[src/rtl/alu_req_arbiter_if.sv]
// ALU-side bus of the request arbiter: the arbiter is the only master,
// the ALU answers with done/result one cycle after start.
interface alu_req_arbiter_if;
   logic        alu_start;
   logic [7:0]  alu_a;
   logic [7:0]  alu_b;
   logic [2:0]  alu_op;
   logic        alu_done;
   logic [15:0] alu_result;

   modport master (
      output alu_start, alu_a, alu_b, alu_op,
      input  alu_done, alu_result
   );

   modport slave (
      input  alu_start, alu_a, alu_b, alu_op,
      output alu_done, alu_result
   );
endinterface

[src/rtl/alu_req_arbiter.sv]
// Round-robin arbiter that shares one ALU among NUM_REQ requesters, issuing
// one operation at a time and returning the result (or a timeout error).
module alu_req_arbiter #(
   parameter int NUM_REQ = 4,
   parameter int TIMEOUT = 8
) (
   input  logic                   clk,
   input  logic                   rst,
   input  logic [NUM_REQ-1:0]     req,
   input  logic [8*NUM_REQ-1:0]   req_a,
   input  logic [8*NUM_REQ-1:0]   req_b,
   input  logic [3*NUM_REQ-1:0]   req_op,
   output logic [NUM_REQ-1:0]     gnt,
   output logic [NUM_REQ-1:0]     rsp_valid,
   output logic [15:0]            rsp_result,
   output logic                   rsp_err,
   output logic                   busy,
   alu_req_arbiter_if.master      alu
);

   localparam int IDXW = $clog2(NUM_REQ);
   localparam int CNTW = $clog2(TIMEOUT + 1);
   localparam logic [NUM_REQ-1:0] ONE_HOT0 = NUM_REQ'(1);

   typedef enum logic [1:0] {IDLE, ISSUE, WAIT, RESP} state_t;

   state_t          state;
   logic [IDXW-1:0] ptr;
   logic [IDXW-1:0] idx;
   logic [2:0]      op_latch;
   logic [CNTW-1:0] count;

   logic            win_found;
   logic [IDXW-1:0] win_idx;
   logic [IDXW-1:0] cand;
   logic [7:0]      win_a;
   logic [7:0]      win_b;
   logic [2:0]      win_op;

   // First requesting index at or after ptr, wrapping modulo NUM_REQ.
   always_comb begin
      win_found = 1'b0;
      win_idx   = '0;
      cand      = '0;
      for (int i = 0; i < NUM_REQ; i++) begin
         cand = IDXW'((int'(ptr) + i) % NUM_REQ);
         if (!win_found && req[cand]) begin
            win_found = 1'b1;
            win_idx   = cand;
         end
      end
   end

   always_comb begin
      win_a  = '0;
      win_b  = '0;
      win_op = '0;
      for (int i = 0; i < NUM_REQ; i++) begin
         if (win_idx == IDXW'(i)) begin
            win_a  = req_a[8*i +: 8];
            win_b  = req_b[8*i +: 8];
            win_op = req_op[3*i +: 3];
         end
      end
   end

   // Outputs are registered one state early so they are valid during the named state.
   always_ff @(posedge clk) begin
      if (rst) begin
         state          <= IDLE;
         ptr            <= '0;
         idx            <= '0;
         op_latch       <= '0;
         count          <= '0;
         gnt            <= '0;
         rsp_valid      <= '0;
         rsp_result     <= '0;
         rsp_err        <= 1'b0;
         busy           <= 1'b0;
         alu.alu_start  <= 1'b0;
         alu.alu_a      <= '0;
         alu.alu_b      <= '0;
         alu.alu_op     <= '0;
      end else begin
         gnt           <= '0;
         rsp_valid     <= '0;
         rsp_result    <= '0;
         rsp_err       <= 1'b0;
         alu.alu_start <= 1'b0;
         unique case (state)
            IDLE: begin
               if (win_found) begin
                  idx      <= win_idx;
                  op_latch <= win_op;
                  gnt      <= ONE_HOT0 << win_idx;
                  busy     <= 1'b1;
                  if (win_op != 3'd0) begin
                     alu.alu_start <= 1'b1;
                     alu.alu_a     <= win_a;
                     alu.alu_b     <= win_b;
                     alu.alu_op    <= win_op;
                  end
                  state <= ISSUE;
               end
            end
            ISSUE: begin
               if (op_latch != 3'd0) begin
                  count <= '0;
                  state <= WAIT;
               end else begin
                  rsp_valid <= ONE_HOT0 << idx;
                  rsp_err   <= 1'b1;
                  state     <= RESP;
               end
            end
            WAIT: begin
               count <= count + 1'b1;
               if (alu.alu_done) begin
                  rsp_valid  <= ONE_HOT0 << idx;
                  rsp_result <= alu.alu_result;
                  state      <= RESP;
               end else if (count == CNTW'(TIMEOUT - 1)) begin
                  // This is the TIMEOUT-th WAIT cycle without done.
                  rsp_valid <= ONE_HOT0 << idx;
                  rsp_err   <= 1'b1;
                  state     <= RESP;
               end
            end
            RESP: begin
               ptr   <= (idx == IDXW'(NUM_REQ - 1)) ? '0 : idx + 1'b1;
               busy  <= 1'b0;
               state <= IDLE;
            end
            default: state <= IDLE;
         endcase
      end
   end

endmodule

[src/flat_wrapper.sv]
// flat-port wrapper written by rule: the top's interface ports become plain ports
module alu_req_arbiter_flat 
#(
   parameter int NUM_REQ = 4,
   parameter int TIMEOUT = 8
)
  (clk, rst, req, req_a, req_b, req_op, gnt, rsp_valid, rsp_result, rsp_err, busy, alu_alu_start, alu_alu_a, alu_alu_b, alu_alu_op, alu_alu_done, alu_alu_result);
  alu_req_arbiter_if alu_i ();
  input  logic clk;
  input  logic rst;
  input  logic [NUM_REQ-1:0] req;
  input  logic [8*NUM_REQ-1:0] req_a;
  input  logic [8*NUM_REQ-1:0] req_b;
  input  logic [3*NUM_REQ-1:0] req_op;
  output logic [NUM_REQ-1:0] gnt;
  output logic [NUM_REQ-1:0] rsp_valid;
  output logic [15:0] rsp_result;
  output logic rsp_err;
  output logic busy;
  output wire logic [$bits(alu_i.alu_start)-1:0] alu_alu_start;
  output wire logic [$bits(alu_i.alu_a)-1:0] alu_alu_a;
  output wire logic [$bits(alu_i.alu_b)-1:0] alu_alu_b;
  output wire logic [$bits(alu_i.alu_op)-1:0] alu_alu_op;
  input wire logic [$bits(alu_i.alu_done)-1:0] alu_alu_done;
  input wire logic [$bits(alu_i.alu_result)-1:0] alu_alu_result;
  assign alu_alu_start = alu_i.alu_start;
  assign alu_alu_a = alu_i.alu_a;
  assign alu_alu_b = alu_i.alu_b;
  assign alu_alu_op = alu_i.alu_op;
  assign alu_i.alu_done = alu_alu_done;
  assign alu_i.alu_result = alu_alu_result;
  alu_req_arbiter #(.NUM_REQ(NUM_REQ), .TIMEOUT(TIMEOUT)) u_core (.clk(clk), .rst(rst), .req(req), .req_a(req_a), .req_b(req_b), .req_op(req_op), .gnt(gnt), .rsp_valid(rsp_valid), .rsp_result(rsp_result), .rsp_err(rsp_err), .busy(busy), .alu(alu_i));
endmodule
[config.mk]
export PLATFORM = asap7
export DESIGN_NAME = alu_req_arbiter_flat
export DESIGN_NICKNAME = d
export VERILOG_FILES = /design/src/rtl/alu_req_arbiter_if.sv /design/src/rtl/alu_req_arbiter.sv /design/src/flat_wrapper.sv
export SDC_FILE = /design/constraint.sdc
export NUM_CORES = 1
export LEC_CHECK = 0
export ABC_AREA = 1
export BUFFER_PORTS_ARGS = -buffer_cell BUFx2_ASAP7_75t_R
export CAP_MARGIN = 10
export CORE_ASPECT_RATIO = 1.5
export CORE_UTILIZATION = 45
export CORNER = TC
export CTS_BUF_LIST = BUFx2_ASAP7_75t_R BUFx4_ASAP7_75t_R BUFx8_ASAP7_75t_R
export DETAILED_ROUTE_END_ITERATION = 10
export PLACE_DENSITY = 0.85
export SYNTH_ARGS = -nofsm -noshare
export SYNTH_HDL_FRONTEND = slang
export SYNTH_SLANG_ARGS = --single-unit
[constraint.sdc]
# times in ps, capacitances in fF
create_clock -name clk -period 410 [get_ports clk]
set_clock_uncertainty 20 [all_clocks]
set_input_delay 61.5 -clock clk [delete_from_list [all_inputs] [get_ports clk]]
set_output_delay 61.5 -clock clk [all_outputs]
set_load 1 [all_outputs]
==> metrics.md, run 1 <==
| Metric | Value |
|---|---|
| Post-layout min period | `445.4 ps` |
| Hold WS | `7.370 ps` |
| Worst-Skew Late Latency | `61 ps` |
| Initial Util | `0.4592` |
| Fraction of layout cells with a size suffix above 1 | `0.4427` |
| RSZ-0062 raised after global routing | `true` |
| Critical path launch point type | `register` |
| CTS tree | `built` |
| CP max FO | `16` |
| Inserted Diodes | `0` |
| Dpl ws | `-38.00 ps` |
| Max-slew violations | `0` |
| GRT overflow | `0` |
| Die width | `10.93 um` |
| Period utilization | `1.086` |
| CTS buffer count | `9` |
| Final wirelength | `1258 um` |
| Leakage power | `64.68 nW` |
| DRC violations left | `0` |
| Vias | `4490` |
| Area of the core | `117.2 sq um` |
| Global-route wire length before repair | `2013 um` |
| Nets | `749` |
| Ys async rst share | `0` |
| Relative max-transition margin | `0.7197` |
| Pwr Density | `13540 nW/um^2` |
| Final Hold Vio Count | `0` |
| Initial DRC count | `68` |
| Hold path depth | `2` |
| Total track usage | `0.09049` |
| Via/cell ratio | `5.963` |
| Hold Path Class | `in -> reg` |
| Max frequency | `2245 MHz` |
| Routability cong. | `0.5269` |
| Distinct cells, synth | `29` |
| Most common cell after layout, fill and taps aside | `BUFx2` |
| Post-DRT Antenna Nets | `0` |
| Cell Area, Synth | `53.80 sq um` |
| Clock root buffer | `BUFx4` |
| Max Cap Viol | `0` |
| Die area | `168.2 sq um` |
| M2 wire length | `392 um` |
| Prevailing post-synth register cell | `DFFHQNx1` |
| # setup viols final | `19` |
| Worst Path Required | `438 ps` |
| Max clock buf depth | `2` |
| Number of global-route vias before repair | `4586` |
| DRT Pass-1 Iters | `4` |
| Final worst slack | `-35.37 ps` |
| Register area share after synthesis | `0.3198` |
| RR Startpoint | `u_core.ptr[0]` |
| Worst r2r path cells | `17` |
| Die Height | `15.39 um` |
| Outcome | `finished with violations` |
| Min-delay src | `rst` |
| M4 wire len | `95 um` |
| Clock Sinks | `59` |
| Site Rows | `49` |
| IO Port Bufs | `144` |
| CP endpoint kind | `register` |
| WHS Endpoint | `u_core.alu.alu_start` |
| Slew @ Worst Pin | `89.70 ps` |
| Post-Syn Area per Cell | `0.1165 sq um` |
| Most frequent cells in the layout | `BUFx2, AND3x1, INVx1` |
| Reg2reg end | `u_core.alu.alu_a[1]` |
| Area delta synth->final | `34.80%` |
| Synth Register Bits | `59` |
| Post-DP HPWL | `1017 um` |
| Largest net degree at the start of global routing | `33` |
| Mapped Cells | `462` |
| # IOs | `145` |
| VDD IR max | `0.004398 V` |
| M3 routed WL | `682 um` |
| Clk pin slew, worst setup/hold paths | `21 ps` |
| Setup Crit Path Kind | `reg -> reg` |
| Htree depth | `3` |
| R2r setup slk | `-35 ps` |
| Synthesis warning total | `1` |
| Syn_nets | `561` |
| WL/cell | `1.671 um` |
| Failing checks | `negative setup slack` |
| CP arrival | `473 ps` |
-- logic make-up after synthesis --
family / after synthesis / synth area share
compound gates: 57 / 0.1171
xor+xnor: 2 / 0.005962
buf+inv: 108 / 0.1182
flops: 59 / 0.3198
simple gates: 236 / 0.4390
-- metrics by stage --
stage,instances,total power [mW],setup TNS (ps),cell area [sq um],util
2_1_floorplan,462,0.7199,-292.8,53.86,-
3_3_place_gp,712,0.8141,-457.8,68.06,0.5809
3_5_place_dp,712,0.8259,-633.7,68.06,0.5809
4_1_cts,746,0.9623,-533.1,71.28,0.6084
5_1_grt,753,1.015,-837.6,72.52,0.6190
6_report,753,0.9817,-508.6,72.52,0.6190
-- repair_timing --
action                                  4_1_cts  5_1_grt
pin swaps                                     0        2
hold buffers                                 16        0
setup buffers                                 1        7
hold endpoints to repair                     16        0
endpoints found under the setup margin       19       20
resized for setup                             3       13
gates cloned                                  1        1
-- worst max-delay path: stages, from the launching register on --
cell and delay (ps):
DFFHQNx1 55, BUFx6f 27, BUFx12f 21, NAND2x2 19, AOI21x1 22, BUFx3 27, AOI21x1 16, AOI21x1 13
NAND2x1 22, BUFx3 28, NAND3x1 11, NAND2x1 18, NOR2x1 15, NAND2x1 18, OAI21x1 23, BUFx6f 36
AND2x4 26, NOR2x2 9
-- worst max path at each step --
stage	cells past startpoint	startpoint	slack, ps	to
floorplan	17	u_core.ptr[0]	-21	u_core.alu.alu_a[0]
global placement	16	u_core.ptr[0]	-28	u_core.alu.alu_a[5]
detailed placement	16	u_core.ptr[0]	-38	u_core.alu.alu_a[4]
CTS	16	u_core.ptr[0]	-32	u_core.alu.alu_a[1]
global route	16	u_core.ptr[0]	-51	u_core.alu.alu_b[3]
finish	17	u_core.ptr[0]	-35	u_core.alu.alu_a[1]
-- synthesized netlist by cell type (all sizes together) (8+ instances only) --
cell type	count	share of area
AND2	26	0.054
AND3	74	0.12
AND4	18	0.034
AO21	9	0.015
BUF	29	0.052
DFFHQN	59	0.32
INV	79	0.066
NAND2	39	0.069
NAND3	9	0.027
NOR2	51	0.098
OA21	8	0.015
OAI21	29	0.063
OR4	16	0.030
-- state kept, by name, summed over array words and instances (netlist names) --
| signal | count |
|---|---|
| u_core.state | 2 |
| u_core.rsp_valid | 4 |
| u_core.busy | 1 |
| u_core.alu.alu_b | 8 |
| u_core.alu.alu_start | 1 |
| u_core.count | 4 |
| u_core.alu.alu_a | 8 |
| u_core.ptr | 2 |
| u_core.rsp_err | 1 |
| u_core.idx | 2 |
| u_core.rsp_result | 16 |
| u_core.alu.alu_op | 3 |
| u_core.op_latch | 3 |
| u_core.gnt | 4 |
-- report_power, final --
group	leakage (nW)	switching (mW)	internal, mW	total (mW)
Clock	2.14	0.0639	0.0692	0.133
Sequential	13.1	0.0273	0.244	0.271
Combinational	49.4	0.294	0.284	0.577
Total	64.7	0.385	0.597	0.982
-- routing by layer --
layer	GRT usage	up-vias	part of all wire
M7	0	-	0
M6	0	0	0
M5	0.04452	0	0.069
M4	0.02475	89	0.076
M3	0.2067	258	0.54
M2	0.1597	2271	0.31
M1	-	1872	-
-- final cells by class --
cell class / count / area, sq um
fillers: 609 / 44.64
multi-input cells: 295 / 30.53
flip-flops and latches: 59 / 17.20
repair buffers: 206 / 16.56
inverters: 79 / 3.601
well taps: 98 / 2.858
clock buffers: 13 / 1.516
clock inverters: 3 / 0.2479
No activity file was read; power rests on OpenSTA's default activity.
==> run 2: changes to the inputs <==
- REMOVE_ABC_BUFFERS: unset -> 1
- TNS_END_PERCENT: unset -> 1
==> run 2 against run 1 <==
The flow still finishes with violations (negative setup slack). Die area unchanged. Critical path depth decreased by 1. Design area decreased by 2.1%. Combinational power fell by 4.0%. Utilization shrank 1.3 points. Cell count fell by 1.3%. Critical path type unchanged.
==> metrics.md, run 2 (synthesis results as in run 1) <==
| Metric | Value |
|---|---|
| Number of global-route vias before repair | `4568 (-0.39%)` |
| Total track usage | `0.08850 (-0.001986)` |
| Relative max-transition margin | `0.6833 (-0.03636)` |
| Worst-Skew Late Latency | `61 ps (about the same)` |
| Site Rows | `49 (unchanged)` |
| Failing checks | `negative setup slack` |
| Largest net degree at the start of global routing | `28 (-15%)` |
| Initial Util | `0.4592 (unchanged)` |
| Hold Path Class | `in -> reg` |
| Die area | `168.2 sq um (unchanged)` |
| Final Hold Vio Count | `0 (unchanged)` |
| Most frequent cells in the layout | `BUFx2, INVx1, AND3x1` |
| Global-route wire length before repair | `1942 um (-3.5%)` |
| Worst Path Required | `438 ps (about the same)` |
| Vias | `4454 (-0.80%)` |
| # setup viols final | `18 (-1)` |
| Nets | `739 (-1.3%)` |
| Max reg flops | `16 (unchanged)` |
| GRT overflow | `0 (unchanged)` |
| CP endpoint kind | `register` |
| Max-slew violations | `0 (unchanged)` |
| DRC violations left | `0 (unchanged)` |
| Pwr Density | `13370 nW/um^2 (-1.2%)` |
| Period utilization | `1.056 (-0.03052)` |
| Max Cap Viol | `0 (unchanged)` |
| Max clock buf depth | `2 (unchanged)` |
| # IOs | `145 (unchanged)` |
| Multi-input gate area | `30.36 sq um (-0.57%)` |
| Final worst slack | `-22.85 ps (+12.51 ps)` |
| Top Registers | `u_core.rsp_result (16), u_core.alu.alu_a (8), u_core.alu.alu_b (8)` |
| Slew @ Worst Pin | `101.3 ps (+11.63 ps)` |
| Filler cell count in the final layout | `592 (-2.8%)` |
| Post-DRT Antenna Nets | `0 (unchanged)` |
| Htree depth | `3 (unchanged)` |
| Via/cell ratio | `5.995 (+0.53%)` |
| Routability cong. | `0.5506 (+4.5%)` |
| Inserted Diodes | `0 (unchanged)` |
| Biggest register | `u_core.rsp_result` |
| Area delta synth->final | `31.98%` |
| Dpl ws | `-24.92 ps (+13.08 ps)` |
| Initial DRC count | `73 (+7.4%)` |
| Max frequency | `2310 MHz (+2.9%)` |
| VDD IR max | `0.003565 V (-19%)` |
| Post CTS Setup Buffer Count | `0 (-1)` |
| Post-DP HPWL | `983.8 um (-3.3%)` |
| CTS tree | `built` |
| DRT Pass-1 Iters | `3 (-1)` |
| Setup Crit Path Kind | `reg -> reg` |
| Post-layout min period | `432.9 ps (-12.51 ps)` |
| Critical path launch point type | `register` |
| Die width | `10.93 um (unchanged)` |
| CTS buffer count | `9 (unchanged)` |
| CP arrival | `461 ps (-12 ps)` |
| Die Height | `15.39 um (unchanged)` |
| Outcome | `finished with violations` |
| Area of the core | `117.2 sq um (unchanged)` |
| Design area | `71.00 sq um (-2.1%)` |
| Fraction of layout cells with a size suffix above 1 | `0.4264 (-0.01639)` |
| Utilization after layout | `0.6060 (-0.01294)` |
| Clock root buffer | `BUFx4` |
| Most common cell after layout, fill and taps aside | `BUFx2` |
| Register Area | `17.20 sq um (unchanged)` |
| Final wirelength | `1211 um (-3.7%)` |
| Clk pin slew, worst setup/hold paths | `21 ps (about the same)` |
| DP Area | `68.09 sq um (about the same)` |
| IO Port Bufs | `144 (unchanged)` |
| Leakage power | `62.15 nW (-3.9%)` |
| Clock Sinks | `59 (unchanged)` |
| RSZ-0062 raised after global routing | `true` |
| WL/cell | `1.630 um (-2.4%)` |
| CP max FO | `18 (+2)` |
run 2: cell types whose count changed in the layout (fill, tap and decap cells not counted):
cell	delta
BUFx6f	-2
INVx4	-1
NAND2x1	+3
BUFx8	-1
BUFx12f	-1
BUFx3	-7
NAND2x2	-3
INVx1	+2
run 2: worst max-delay path: stages, from the launching register on:
cell      delay (ps)
DFFHQNx1          55
BUFx6f            26
XOR2x2            47
INVx4             17
NOR2x2            17
OAI21x1           18
OAI21x1           22
NOR2x2            20
BUFx6f            25
NAND3x1           22
NAND2x2           13
NOR2x1            12
NAND2x1           13
OAI21x1           21
BUFx6f            32
OAI21x1           19
NOR2x2            13
run 2: power breakdown:
part           internal [mW]  total (mW)  leakage [nW]  switching [mW]
Combinational          0.268       0.554          47.1           0.286
Sequential             0.244       0.270          13.1          0.0262
Clock                 0.0615       0.125          1.93          0.0631
Total                  0.573       0.949          62.2           0.376
run 2: per-stage QoR:
step           power [mW]  cells  hold slack (ps)  setup TNS, ps
2_1_floorplan      0.6848    433            29.50          -5990
3_5_place_dp       0.8267    711            32.99         -394.4
5_1_grt            0.9815    743            1.118         -646.7
3_3_place_gp       0.8179    711            31.36         -255.2
6_report           0.9492    743            4.152         -343.9
4_1_cts            0.9517    743            1.927         -294.0
run 2: layout make-up:
| class | instances | share of cell area |
|---|---|---|
| sequential | 59 | 0.2423 |
| tap | 98 | 0.04025 |
| clock buffer | 12 | 0.01889 |
| inverter | 79 | 0.05010 |
| clock inverter | 4 | 0.004107 |
| timing repair buffer | 196 | 0.2168 |
| multi-input combinational | 295 | 0.4275 |
run 2: metal layers:
| metal | global-route usage | wire (um) | vias up | part of all wire |
|---|---|---|---|---|
| M7 | 0 | 0 | - | 0 |
| M6 | 0 | 0 | 0 | 0 |
| M5 | 0.05457 | 105 | 0 | 0.087 |
| M4 | 0.03040 | 96 | 97 | 0.079 |
| M3 | 0.1928 | 628 | 266 | 0.52 |
| M2 | 0.1520 | 381 | 2239 | 0.31 |
| M1 | - | - | 1852 | - |
run 2: worst paths after layout:
| check | cells past startpoint | end | slack (ps) | from |
|---|---|---|---|---|
| setup reg to reg | 16 | u_core.alu.alu_a[7] | -23 | u_core.ptr[0] |
| setup / recovery | 16 | u_core.alu.alu_a[7] | -23 | u_core.ptr[0] |
| hold reg to reg | 1 | u_core.op_latch[2] | 33 | u_core.op_latch[2] |
| hold / removal | 2 | u_core.alu.alu_start | 4 | rst |
run 2: repair_timing:
action,in CTS,in global routing
hold buffers,16,0
hold endpoints to repair,16,0
cloned,0,0
resized for setup,2,0
pin swaps,1,0
setup endpoints to repair,19,19
==> run 3: changes to the inputs <==
- PLACE_DENSITY: 0.85 -> 0.82
- clock period: 410 -> 420 ps (I/O delays scaled with it)
==> run 3 against run 2 <==
The flow still finishes with violations (negative setup slack). Clock power hardly changed. Register-to-register slack hardly changed. Global-route usage is 0.18 points higher. Via count is 1.1% higher. Non-clock buffer count is 10 higher. Worst hold slack worse by 1.0 ps.
==> metrics.md, run 3 (synthesis results as in run 1) <==
| Metric | Value |
|---|---|
| Die area | `168.2 sq um (unchanged)` |
| R2r setup slk | `-23 ps (about the same)` |
| Final wirelength | `1233 um (+1.8%)` |
| Relative max-transition margin | `0.5447 (-0.1386)` |
| Slew @ Worst Pin | `145.7 ps (+44.35 ps)` |
| Number of global-route vias before repair | `4639 (+1.6%)` |
| Global-route wire length before repair | `1985 um (+2.2%)` |
| Top Metal Used | `M5` |
| Period utilization | `1.054 (-0.001276)` |
| Top Registers | `u_core.rsp_result (16), u_core.alu.alu_a (8), u_core.alu.alu_b (8)` |
| GRT overflow | `0 (unchanged)` |
| Total track usage | `0.09033 (+0.001829)` |
| Largest net degree at the start of global routing | `38 (+36%)` |
| VDD IR max | `0.003535 V (-0.86%)` |
| Die width | `10.93 um (unchanged)` |
| Clk pin slew, worst setup/hold paths | `19 ps (about the same)` |
| Worst Path Required | `448 ps (+9 ps)` |
| CTS tree | `built` |
| Initial DRC count | `52 (-29%)` |
| Hold path depth | `2 (unchanged)` |
| Area of the core | `117.2 sq um (unchanged)` |
| Setup crit start | `u_core.ptr[0]` |
| Max frequency | `2258 MHz (-2.3%)` |
| Via/cell ratio | `5.980 (-0.24%)` |
| Max Cap Viol | `0 (unchanged)` |
| DP Area | `68.79 sq um (+1.0%)` |
| M3 routed WL | `649 um (+3.3%)` |
| Die Height | `15.39 um (unchanged)` |
| Max reg flops | `16 (unchanged)` |
| CP endpoint kind | `register` |
| DRT Pass-1 Iters | `4 (+1)` |
| Max clock buf depth | `2 (unchanged)` |
| Reg2reg end | `u_core.alu.alu_b[7]` |
| Final Hold Vio Count | `0 (unchanged)` |
| Site Rows | `49 (unchanged)` |
| Routability cong. | `0.5523 (+0.31%)` |
| Most frequent cells in the layout | `BUFx2, INVx1, AND3x1` |
| Dpl ws | `-25.17 ps (-0.2454 ps)` |
| Biggest register | `u_core.rsp_result` |
| M2 wire length | `382 um (+0.26%)` |
| CP arrival | `471 ps (+9 ps)` |
| Failing checks | `negative setup slack` |
| Vias | `4503 (+1.1%)` |
| Leakage power | `63.58 nW (+2.3%)` |
| Area delta synth->final | `33.58%` |
| RSZ-0062 raised after global routing | `true` |
| RR Startpoint | `u_core.ptr[0]` |
| Post-layout min period | `442.9 ps (+10.02 ps)` |
| # IOs | `145 (unchanged)` |
| Post-DP HPWL | `1003 um (+1.9%)` |
| # setup viols final | `19 (+1)` |
| Outcome | `finished with violations` |
| Max-slew violations | `0 (unchanged)` |
| Htree depth | `3 (unchanged)` |
| Design area | `71.86 sq um (+1.2%)` |
| Clock root buffer | `BUFx4` |
| Final worst slack | `-22.87 ps (-0.02150 ps)` |
| Utilization after layout | `0.6134 (+0.007342)` |
| WL/cell | `1.637 um (+0.46%)` |
| Worst r2r path cells | `15 (-1)` |
| Post-DRT Antenna Nets | `0 (unchanged)` |
| Fraction of layout cells with a size suffix above 1 | `0.4321 (+0.005704)` |
| Critical path launch point type | `register` |
| CP max FO | `19 (+1)` |
| DRC violations left | `0 (unchanged)` |
| Clock Sinks | `59 (unchanged)` |
| Hold WS | `3.117 ps (-1.035 ps)` |
| Total power | `0.9447 mW (-0.47%)` |
| Nets | `749 (+1.4%)` |
| Most common cell after layout, fill and taps aside | `BUFx2` |
| Setup Crit Path Kind | `reg -> reg` |
| IO Port Bufs | `144 (unchanged)` |
| Hold Path Class | `in -> reg` |
| Pwr Density | `13150 nW/um^2 (-1.7%)` |
| Inserted Diodes | `0 (unchanged)` |
| Worst-Skew Late Latency | `61 ps (about the same)` |
| CTS buffer count | `9 (unchanged)` |
| WHS Endpoint | `u_core.alu.alu_start` |
| Min-delay src | `rst` |
| M4 wire len | `106 um (+10%)` |
| Initial Util | `0.4592 (unchanged)` |
## run 3: changes by cell type in the layout (fill, tap and decap cells not counted)
cell,delta
BUFx8,+1
NOR2x2,-2
BUFx3,+10
NOR2x1,+2
BUFx2,-1
## run 3: worst max path at each step
stage                          end  cells past startpoint
2_1_floorplan  u_core.alu.alu_a[0]                     15
3_3_place_gp   u_core.alu.alu_a[4]                     17
3_5_place_dp   u_core.alu.alu_b[0]                     17
4_1_cts        u_core.alu.alu_b[7]                     15
5_1_grt        u_core.alu.alu_b[7]                     18
6_report       u_core.alu.alu_b[7]                     15
## run 3: metrics by stage
| step | cells | TNS (ps) |
|---|---|---|
| 2_1_floorplan | 433 | -5700 |
| 3_3_place_gp | 719 | -291.4 |
| 3_5_place_dp | 719 | -399.1 |
| 4_1_cts | 752 | -294.0 |
| 5_1_grt | 753 | -633.5 |
| 6_report | 753 | -350.3 |
## run 3: where the power goes
group / leakage [nW] / total, mW / switching [mW] / internal, mW
clock network: 2.07 / 0.126 / 0.0607 / 0.0654
registers: 13.1 / 0.264 / 0.0262 / 0.238
logic: 48.4 / 0.554 / 0.283 / 0.271
## run 3: repair_timing
item,in CTS,in global routing
gates resized for setup,1,0
hold endpoints to repair,16,0
hold buffers,16,0
pin swaps,3,0
setup buffers,1,1
setup endpoints to repair,18,19
## run 3: worst max-delay path, cell delays in order, from the launching register on
cell and delay, ps:
DFFHQNx1 54, BUFx6f 28, XOR2x2 49, NOR2x1 27, NOR2x2 19, NOR2x2 16
OAI21x1 28, BUFx3 30, NAND3x1 12, NAND2x1 18, NOR2x1 15, NAND2x1 19
OAI21x1 18, BUFx6f 32, AND2x2 27, NOR2x1 11
## run 3: area by class of cell
| class | instances | area [sq um] |
|---|---|---|
| Clock buffer | 12 | 1.443 |
| Clock inverter | 4 | 0.2770 |
| Fill cell | 618 | 45.30 |
| Inverter | 79 | 3.572 |
| Multi-Input combinational cell | 295 | 30.24 |
| Sequential cell | 59 | 17.20 |
| Tap cell | 98 | 2.858 |
| Timing Repair Buffer | 206 | 16.27 |
## run 3: routing by layer
layer | vias to the layer above | track usage
M7 | - | 0
M1 | 1872 | -
M5 | 0 | 0.05074
M3 | 280 | 0.1981
M6 | 0 | 0
M2 | 2254 | 0.1574
M4 | 97 | 0.03182
